===== src/rtl/clkdiv_multi_pkg.sv =====
// Shared constants and helpers for the multi-channel clock divider.
// Helpers work on 32-bit values so callers of any counter width can use them.
package clkdiv_pkg;

   localparam int unsigned DIV_MIN = 2;

   // Divisors below DIV_MIN cannot form a low and a high phase, so they are raised.
   function automatic logic [31:0] clamp_div(input logic [31:0] d);
      return (d < DIV_MIN) ? DIV_MIN : d;
   endfunction

   function automatic logic [31:0] half_up(input logic [31:0] p);
      return (p + 32'd1) >> 1;
   endfunction

endpackage


===== src/rtl/clkdiv_multi_if.sv =====
// Divisor write bus shared by all channels of clkdiv_multi.
interface clkdiv_multi_if #(
   parameter int CH    = 2,
   parameter int CNT_W = 16
);
   localparam int CH_W = (CH > 1) ? $clog2(CH) : 1;

   logic              div_wr_en;
   logic [CH_W-1:0]   div_wr_ch;
   logic [CNT_W-1:0]  div_wr_data;

   modport master (output div_wr_en, output div_wr_ch, output div_wr_data);
   modport slave  (input  div_wr_en, input  div_wr_ch, input  div_wr_data);
endinterface


===== src/rtl/clkdiv_multi_chan.sv =====
// One divider channel: phase counter, active/pending divisor and registered outputs.
// A new divisor is adopted only at a period wrap, or at once while the channel is stopped.
module clkdiv_chan
   import clkdiv_pkg::*;
#(
   parameter int CNT_W       = 16,
   parameter int DIV_DEFAULT = 10
) (
   input  logic             i_clk,
   input  logic             i_rst,
   input  logic             i_en,
   input  logic             i_wrEn,
   input  logic [CNT_W-1:0] i_wrData,
   output logic             o_clkOut,
   output logic             o_tick
);

   localparam logic [CNT_W-1:0] DIV_RESET = CNT_W'(clamp_div(32'(DIV_DEFAULT)));

   logic [CNT_W-1:0] r_cnt;
   logic [CNT_W-1:0] r_div;
   logic [CNT_W-1:0] r_pend;
   logic             r_pendV;

   logic             w_wrap;
   logic [CNT_W-1:0] w_half;
   logic [CNT_W-1:0] w_pendNext;
   logic             w_pendVNext;
   logic [CNT_W-1:0] w_pendClamped;

   // A write in the current cycle bypasses the pending register so it can land on this wrap.
   assign w_pendNext    = i_wrEn ? i_wrData : r_pend;
   assign w_pendVNext   = i_wrEn | r_pendV;
   assign w_pendClamped = CNT_W'(clamp_div(32'(w_pendNext)));
   assign w_wrap        = (r_cnt == r_div - CNT_W'(1));
   assign w_half        = CNT_W'(half_up(32'(r_div)));

   always_ff @(posedge i_clk) begin
      if (i_rst) begin
         r_cnt    <= '0;
         r_div    <= DIV_RESET;
         r_pend   <= '0;
         r_pendV  <= 1'b0;
         o_clkOut <= 1'b0;
         o_tick   <= 1'b0;
      end else if (!i_en) begin
         r_cnt    <= '0;
         r_pend   <= w_pendNext;
         r_pendV  <= 1'b0;
         o_clkOut <= 1'b0;
         o_tick   <= 1'b0;
         if (w_pendVNext) begin
            r_div <= w_pendClamped;
         end
      end else begin
         r_cnt    <= w_wrap ? '0 : r_cnt + CNT_W'(1);
         r_pend   <= w_pendNext;
         o_clkOut <= (r_cnt >= w_half);
         o_tick   <= w_wrap;
         if (w_wrap && w_pendVNext) begin
            r_div   <= w_pendClamped;
            r_pendV <= 1'b0;
         end else begin
            r_pendV <= w_pendVNext;
         end
      end
   end

endmodule


===== src/rtl/clkdiv_multi.sv =====
// Multi-channel programmable clock divider: CH independent channels behind one write bus.
// This level only decodes the write address; all timing lives in clkdiv_chan.
module clkdiv_multi
   import clkdiv_pkg::*;
#(
   parameter int CH          = 2,
   parameter int CNT_W       = 16,
   parameter int DIV_DEFAULT = 10
) (
   input  logic          sys_clk,
   input  logic          sys_rst,
   input  logic [CH-1:0] en,
   clkdiv_multi_if.slave wr,
   output logic [CH-1:0] clk_out,
   output logic [CH-1:0] tick
);

   logic w_inRange;

   // Indices at or beyond CH address no channel and the write is dropped.
   assign w_inRange = (int'(wr.div_wr_ch) < CH);

   for (genvar i = 0; i < CH; i++) begin : g_chan
      logic w_sel;

      assign w_sel = wr.div_wr_en && w_inRange && (int'(wr.div_wr_ch) == i);

      clkdiv_chan #(
         .CNT_W       (CNT_W),
         .DIV_DEFAULT (DIV_DEFAULT)
      ) u_chan (
         .i_clk    (sys_clk),
         .i_rst    (sys_rst),
         .i_en     (en[i]),
         .i_wrEn   (w_sel),
         .i_wrData (wr.div_wr_data),
         .o_clkOut (clk_out[i]),
         .o_tick   (tick[i])
      );
   end

endmodule

===== src/flat_wrapper.sv =====
// flat-port wrapper written by rule: the top's interface ports become plain ports
module clkdiv_multi_flat import clkdiv_pkg::*;
#(
   parameter int CH          = 2,
   parameter int CNT_W       = 16,
   parameter int DIV_DEFAULT = 10
)
  (sys_clk, sys_rst, en, clk_out, tick, wr_div_wr_en, wr_div_wr_ch, wr_div_wr_data);
  clkdiv_multi_if #(.CH(CH), .CNT_W(CNT_W)) wr_i ();
  input  logic sys_clk;
  input  logic sys_rst;
  input  logic [CH-1:0] en;
  output logic [CH-1:0] clk_out;
  output logic [CH-1:0] tick;
  input wire logic [$bits(wr_i.div_wr_en)-1:0] wr_div_wr_en;
  input wire logic [$bits(wr_i.div_wr_ch)-1:0] wr_div_wr_ch;
  input wire logic [$bits(wr_i.div_wr_data)-1:0] wr_div_wr_data;
  assign wr_i.div_wr_en = wr_div_wr_en;
  assign wr_i.div_wr_ch = wr_div_wr_ch;
  assign wr_i.div_wr_data = wr_div_wr_data;
  clkdiv_multi #(.CH(CH), .CNT_W(CNT_W), .DIV_DEFAULT(DIV_DEFAULT)) u_core (.sys_clk(sys_clk), .sys_rst(sys_rst), .en(en), .wr(wr_i), .clk_out(clk_out), .tick(tick));
endmodule

===== config.mk =====
export PLATFORM = ihp-sg13g2
export DESIGN_NAME = clkdiv_multi_flat
export DESIGN_NICKNAME = d
export VERILOG_FILES = /design/src/rtl/clkdiv_multi_pkg.sv /design/src/rtl/clkdiv_multi_if.sv /design/src/rtl/clkdiv_multi_chan.sv /design/src/rtl/clkdiv_multi.sv /design/src/flat_wrapper.sv
export SDC_FILE = /design/constraint.sdc
export NUM_CORES = 1
export LEC_CHECK = 0
export CELL_PAD_IN_SITES_DETAIL_PLACEMENT = 0
export CELL_PAD_IN_SITES_GLOBAL_PLACEMENT = 1
export CORE_ASPECT_RATIO = 0.6
export CORE_UTILIZATION = 39
export CTS_CLUSTER_DIAMETER = 120
export DETAILED_ROUTE_END_ITERATION = 10
export DONT_BUFFER_PORTS = 1
export PLACE_DENSITY = 0.64
export SETUP_SLACK_MARGIN = 0.5
export SYNTH_ARGS = -nofsm -noshare
export SYNTH_HDL_FRONTEND = slang
export SYNTH_SLANG_ARGS = --single-unit

===== constraint.sdc =====
create_clock -name sys_clk -period 5.51 [get_ports sys_clk]
set_input_delay 0.551 -clock sys_clk [delete_from_list [all_inputs] [get_ports sys_clk]]
set_output_delay 0.551 -clock sys_clk [all_outputs]
set_load 0.02 [all_outputs]

==> results.tsv, run 1 <==
stage	metric	value	unit
final_layout	multiInputGateArea	6600	um2
timing	worst_pin_slew	0.485	ns
final_layout	area_growth	7.22	%
global_routing	antenna_found_initial	0	
pwr	p_per_area	134	nW/um2
global_routing	grt_max_degree	70	
logic_synthesis	syn_inst	866	
logic_synthesis	synth_area	12700	um2
clock_network	cts_sinks	102	
timing	period_needed	2.49	ns
setup_path	startpoint_type	flop	
pwr	sequentialPowerShare	57.0	%
final_layout	antenna_cells	0	
logic_synthesis	ys_ff_latch	102	
floorplanning	coreArea	31600	um2
detailed_routing	drc	0	
floorplanning	initial_core_util	40.1	%
setup_path	cp.required	5.69	ns
detailed_routing	route.detailed.wl_per_inst	26.7	um
timing	final_max_slew_viol_count	0	
global_routing	overflow	0	
global_routing	grt_util_metal4	0.00931	%
clock_network	clockBufferDepth	2	
clock_network	clock_latency	0.30	ns
clock_network	root_buffer	buf_8	
timing	setup_viol	0	
final_layout	seqCellArea	5000	um2
clock_network	clk_pin_slew_worst_paths	0.03	ns
place	gp_congestion	0.491	
clock_network	tritoncts.num_buffers	17	
timing	clock.fmax	402	MHz
setup_path	end_kind	flop	
timing	drv_fanout	1	
pwr	p_leak	1.18	uW
global_routing	grt_pass1_vias	5959	
logic_synthesis	ys_warn_count	1	
detailed_routing	dr.first_iter.drc_count	263	
final_layout	post-route-util	43.0	%
pwr	internal_power	1510	uW
detailed_routing	firstDrtPassIters	4	
timing	finalHoldViolations	0	
setup_path	worstPathMaxFanout	8	
detailed_routing	ant_nets	0	
logic_synthesis	synth_cell_type_count	36	
global_routing	grt.busiest_layer	Metal3	
timing	timing.final.crit_share	45.1	%
detailed_routing	drt_wl_total	25.2	mm
floorplanning	dieArea	46800	um2
clock_network	cts_setup_buffers	0	
timing	skew	0.00829	ns
pwr	pwr-share-clk	37.5	%
global_routing	grt_pass1_wl	39.3	mm
floorplanning	tapCellCount	0	
outcome	violations	fanout limit	
global_routing	metal2_usage	14.0	%
pwr	switchingPower	309	uW
place	io_buffer_count	0	
floorplanning	pin_count	26	
floorplanning	die_w	268	um
pwr	total_power	1820	uW
clock_network	hold_buffers	0	
pwr	irDropWorstVdd	2.44	mV
floorplanning	std_cell_rows	36	
outcome	outcome	finished with violations	
pwr	comb_power_share	5.5	%
final_layout	fillers	1962	
final_layout	nets	957	
logic_synthesis	syn_avg_cell_area	14.7	um2
timing	rsz0062_at_grt	false	
global_routing	use_metal3	14.8	%
pwr	p_sw_share	17.0	%
worst_hold_path	worst_hold_path_type	flop to flop	
final_layout	drive_above_1_share	5.30	%
timing	max_slew_margin	80.7	%
clock_network	h-tree-depth	4	
clock_network	cts_tree	built	
floorplanning	chipHeight	175	um
setup_path	criticalPathCategory	flop to flop	
detailed_routing	viasPerCell	6.01	
place	dp_hpwl	19.8	mm
setup_path	arrival	2.67	ns
global_routing	track_usage	7.26	%
clock_network	postCtsResizedCells	0	
detailed_routing	num_vias	5671	
timing	tns	0	ns
run	max_cap_violations	0	
logic_synthesis	ys_seq_area_share	39.4	%
state kept, by name (all words and copies together) (netlist names):
name	count
u_core.g_chan.u_chan.o_clkOut	2
u_core.g_chan.u_chan.o_tick	2
u_core.g_chan.u_chan.r_cnt	32
u_core.g_chan.u_chan.r_div	32
u_core.g_chan.u_chan.r_pend	32
u_core.g_chan.u_chan.r_pendV	2
placed cells by master (no fill, tap or decap), types with 12 or more instances in the layout:
master | Yosys | layout
buf_16 | 2 | 16
a21oi_1 | 53 | 53
nor2b_1 | 35 | 35
dfrbpq_1 | 102 | 102
a21oi_2 | 12 | 12
xnor2_1 | 36 | 36
nand4_1 | 16 | 16
nand2b_1 | 59 | 59
tiehi | 1 | 102
nor3_1 | 32 | 32
a22oi_1 | 14 | 14
or2_1 | 12 | 12
xor2_1 | 22 | 22
inv_1 | 29 | 39
o21ai_1 | 56 | 56
buf_1 | 64 | 42
nand3_1 | 18 | 18
mux2_1 | 30 | 30
nor2_1 | 78 | 78
nand2_1 | 77 | 77
a21o_1 | 12 | 12
nand2_2 | 12 | 12
final cells by class:
cell class	count	share of cell area [%]
multi-input combinational	641	48.5
sequential	102	36.7
clock inverter	10	0.400
tie	102	5.44
inverter	29	1.16
timing repair buffer	42	2.24
clock buffer	17	5.51
worst paths after layout:
| path | startpoint | endpoint | slack, ns | cells after the start |
|---|---|---|---|---|
| setup / recovery | u_core.g_chan[0].u_chan.r_div[3] | u_core.g_chan[0].u_chan.r_div[1] | 3.02 | 11 |
| hold / removal | u_core.g_chan[1].u_chan.r_div[5] | u_core.g_chan[1].u_chan.r_div[5] | 0.30 | 2 |
| setup reg to reg | u_core.g_chan[0].u_chan.r_div[3] | u_core.g_chan[0].u_chan.r_div[1] | 3.02 | 11 |
| hold reg to reg | u_core.g_chan[1].u_chan.r_div[5] | u_core.g_chan[1].u_chan.r_div[5] | 0.30 | 2 |
per-layer routing:
metal / wire length, um / up-vias / share of wire [%]
Metal4: 411 / 2 / 1.6
Metal3: 14200 / 94 / 57
Metal1: - / 3024 / -
Metal5: 4 / - / 0.016
Metal2: 10500 / 2551 / 42
cells by family (layout without fill, tap and decap cells):
family                 count (synthesis)  count (layout)  synth area share [%]
AND/OR/NAND/NOR                      392             392                  27.8
AO/OA/AOI/OAI                        158             158                  12.8
buffers and inverters                122              98                  8.54
flip-flops                           102             102                  39.4
XOR/XNOR                              58              58                  6.63
multiplexers                          33              33                  4.76
other                                  1             102                0.0572
worst max-delay path, stage by stage, from the launching register on:
cell      delay (ns)
dfrbpq_1        0.24
nor4_2          0.25
nand4_1         0.29
or4_1           0.26
nor3_2          0.09
mux2_1          0.18
or4_1           0.26
a21oi_2         0.14
buf_1           0.13
buf_1           0.21
mux2_2          0.23
or2_1           0.10
metrics by stage:
step                      worst slack [ns]  cells  cell area (um2)  hold slack (ns)
final                                 3.02    943            13600            0.299
after global routing                  2.81    943            13600            0.324
after CTS                             3.04    943            13600            0.307
after detailed placement              3.03    916            12800            0.297
after global placement                3.18    916            12800            0.294
after floorplan                       3.54    967            13400            0.283
synthesized netlist by cell type (all sizes together):
| library cell | n | area [um2] |
|---|---|---|
| and3 | 4 | 50.8 |
| and2 | 10 | 90.7 |
| nand4 | 16 | 174 |
| nand2 | 89 | 689 |
| a21oi | 65 | 655 |
| a22oi | 14 | 152 |
| nand2b | 59 | 535 |
| xnor2 | 36 | 523 |
| nand3 | 18 | 163 |
| xor2 | 22 | 319 |
| tiehi | 1 | 7.26 |
| o21ai | 56 | 508 |
| nor3 | 34 | 323 |
| inv | 29 | 158 |
| a221oi | 11 | 160 |
| mux2 | 33 | 604 |
| or3 | 2 | 25.4 |
| dfrbpq | 102 | 5000 |
| nor2 | 78 | 566 |
| or2 | 12 | 109 |
| a21o | 12 | 152 |
| and4 | 6 | 87.1 |
| or4 | 8 | 116 |
| nor4 | 15 | 207 |
| nand3b | 6 | 76.2 |
| nor2b | 35 | 318 |
| buf | 93 | 925 |
power groups by stage:
| stage | clock network (uW) | logic [uW] | registers [uW] |
|---|---|---|---|
| final | 681 | 101 | 1040 |
| after global routing | 725 | 113 | 1040 |
| after CTS | 695 | 100 | 1040 |
| after detailed placement | 0 | 99.6 | 1040 |
| after global placement | 0 | 97.8 | 1040 |
| after floorplan | 0 | 99.4 | 1040 |
(Power assumes the default switching activity.)
==> run 2: changes to the inputs <==
==> constraint.sdc (replaced) <==
create_clock -name sys_clk -period 2.3 [get_ports sys_clk]
set_input_delay 0.23 -clock sys_clk [delete_from_list [all_inputs] [get_ports sys_clk]]
set_output_delay 0.23 -clock sys_clk [all_outputs]
set_load 0.02 [all_outputs]
==> results.tsv, run 2 (synthesis gave the netlist of run 1 again) <==
stage	metric	value	unit	change
clock_network	cts_sinks	102		unchanged
final_layout	final_cell_mix	102 x tiehi, 96 x dfrbpq_1, 80 x buf_1		was 102 x dfrbpq_1, 102 x tiehi, 78 x nor2_1
worst_hold_path	holdPathStages	1		was 2
global_routing	track_usage	7.46	%	was 7.26%
timing	setup_viol	0		unchanged
floorplanning	die_w	268	um	unchanged
detailed_routing	firstDrtPassIters	4		unchanged
detailed_routing	ant_nets	0		unchanged
detailed_routing	num_vias	6004		was 5671
timing	clock.fmax	534	MHz	was 402 MHz
detailed_routing	drc	0		unchanged
worst_hold_path	worst_hold_path_type	input port to flop		was flop to flop
floorplanning	std_cell_rows	36		unchanged
clock_network	tritoncts.num_buffers	17		unchanged
final_layout	seqCellArea	5010	um2	was 5000 um2
global_routing	antenna_found_initial	0		unchanged
place	io_buffer_count	0		unchanged
detailed_routing	dr.first_iter.drc_count	245		was 263
final_layout	post-route-util	47.7	%	was 43.0%
clock_network	clockBufferDepth	2		unchanged
detailed_routing	viasPerCell	5.82		was 6.01
setup_path	arrival	2.05	ns	was 2.67 ns
run	max_cap_violations	0		unchanged
timing	finalHoldViolations	0		unchanged
global_routing	grt_max_degree	70		unchanged
floorplanning	dieArea	46800	um2	unchanged
pwr	p_per_area	294	nW/um2	was 134 nW/um2
floorplanning	coreArea	31600	um2	unchanged
final_layout	fillers	1896		was 1962
pwr	p_leak	1.11	uW	was 1.18 uW
final_layout	multiInputGateArea	6820	um2	was 6600 um2
final_layout	reg.largest.list	u_core.g_chan.u_chan.r_cnt x32, u_core.g_chan.u_chan.r_div x32, u_core.g_chan.u_chan.r_pend x32		unchanged
final_layout	antenna_cells	0		unchanged
clock_network	clock_latency	0.31	ns	was 0.30 ns
global_routing	overflow	0		unchanged
outcome	outcome	finished with violations		unchanged
final_layout	area_growth	18.9	%	was 7.22%
place	dpl_cell_area	12900	um2	was 12800 um2
setup_path	criticalPathCategory	flop to flop		unchanged
pwr	total_power	4440	uW	was 1820 uW
outcome	violations	fanout limit		unchanged
detailed_routing	drt_wl_total	26.6	mm	was 25.2 mm
setup_path	crit_slowest_cell	or4_1		was nand4_1
timing	setup_slack	0.428	ns	was 3.02 ns
setup_path	reg2reg_depth	12		was 11
detailed_routing	route.detailed.wl_per_inst	25.8	um	was 26.7 um
timing	final_max_slew_viol_count	0		unchanged
timing	period_needed	1.87	ns	was 2.49 ns
final_layout	drive_above_1_share	15.5	%	was 5.30%
clock_network	h-tree-depth	4		unchanged
place	dp_hpwl	20.2	mm	was 19.8 mm
final_layout	nets	1041		was 957
floorplanning	chipHeight	175	um	unchanged
timing	tns	0	ns	unchanged
floorplanning	pin_count	26		unchanged
clock_network	cts_tree	built		unchanged
setup_path	cp_num_cells	12		was 11
floorplanning	tapCellCount	0		unchanged
pwr	irDropWorstVdd	4.98	mV	was 2.44 mV
detailed_routing	wl_metal2	11.7	mm	was 10.5 mm
setup_path	worstPathMaxFanout	8		unchanged
timing	timing.final.crit_share	81.4	%	was 45.1%
timing	skew	0.0114	ns	was 0.00829 ns
timing	rsz0062_at_grt	true		was false
setup_path	reg2reg_slack	0.43	ns	was 3.02 ns
global_routing	grt_pass1_vias	6097		was 5959
detailed_routing	metal4WireLength	341	um	was 411 um
timing	worst_pin_slew	0.302	ns	was 0.485 ns
final_layout	final_common_cell	tiehi		
detailed_routing	metal3WireLength	14.6	mm	was 14.2 mm
setup_path	critPathTopFamily	compound AO/OA/AOI/OAI gates		was simple AND/OR/NAND/NOR gates
timing	max_slew_margin	88.0	%	was 80.7%
timing	drv_fanout	1		unchanged
setup_path	end_kind	flop		unchanged
clock_network	clk_pin_slew_worst_paths	0.03	ns	about the same
global_routing	grt_pass1_wl	40.4	mm	was 39.3 mm
clock_network	root_buffer	buf_8		unchanged
setup_path	startpoint_type	flop		unchanged
place	gp_congestion	0.492		was 0.491
setup_path	cp_num_buf_inv	3		was 2
setup_path	crit_path_cell_trace	buf_8 > buf_8 > and4_2 > buf_2 > a21oi_1 > or4_1 > a221oi_1 > o21ai_1 > a21o_1 > a221oi_1 > or4_1 > o21ai_1		was nor4_2 > nand4_1 > or4_1 > nor3_2 > mux2_1 > or4_1 > a21oi_2 > buf_1 > buf_1 > mux2_2 > or2_1
floorplanning	initial_core_util	40.1	%	unchanged
final_layout	final_area	15100	um2	was 13600 um2
setup_path	slowest_delay	0.23	ns	was 0.29 ns
setup_path	cp.required	2.47	ns	was 5.69 ns
place	place_ws	0.175	ns	was 3.03 ns
[run 2: timing repair]
item | CTS | global route
gates resized for setup | 41 | 93
setup buffers | 40 | 30
endpoints found under the setup margin | 52 | 70
hold buffers | 0 | 0
pin swaps | 23 | 62
[run 2: per-stage QoR]
step | std cells | hold WS, ns
after global placement | 930 | 0.316
after floorplan | 967 | 0.283
after global routing | 1032 | 0.0288
after CTS | 1002 | 0.0384
final | 1032 | 0.0185
after detailed placement | 930 | 0.320
[run 2: layer usage]
metal / up-vias / GRT usage, % / part of all wire [%]
Metal5: - / 0 / 0
Metal3: 89 / 15.1 / 55
Metal2: 2718 / 14.6 / 44
Metal4: 0 / 0.0186 / 1.3
Metal1: 3197 / - / -
[run 2: final timing paths]
path	from	end
min	sys_rst	u_core.g_chan[0].u_chan.r_div[10]
max reg2reg	u_core.g_chan[0].u_chan.r_div[0]	u_core.g_chan[0].u_chan.o_clkOut
min reg2reg	u_core.g_chan[1].u_chan.r_pend[14]	u_core.g_chan[1].u_chan.r_pend[14]
max	u_core.g_chan[0].u_chan.r_div[0]	u_core.g_chan[0].u_chan.o_clkOut
[run 2: area by class of cell]
type                    count  area share [%]
clock buffers              22            5.21
flip-flops and latches    102            33.2
tie cells                 102            4.91
inverters                  29            1.06
clock inverters            10           0.361
repair buffers            126            10.1
multi-input cells         641            45.2
[run 2: power breakdown]
group          switching [uW]  internal, uW
registers                26.8          2450
clock network             554          1080
logic                     161           165
total                     742          3700
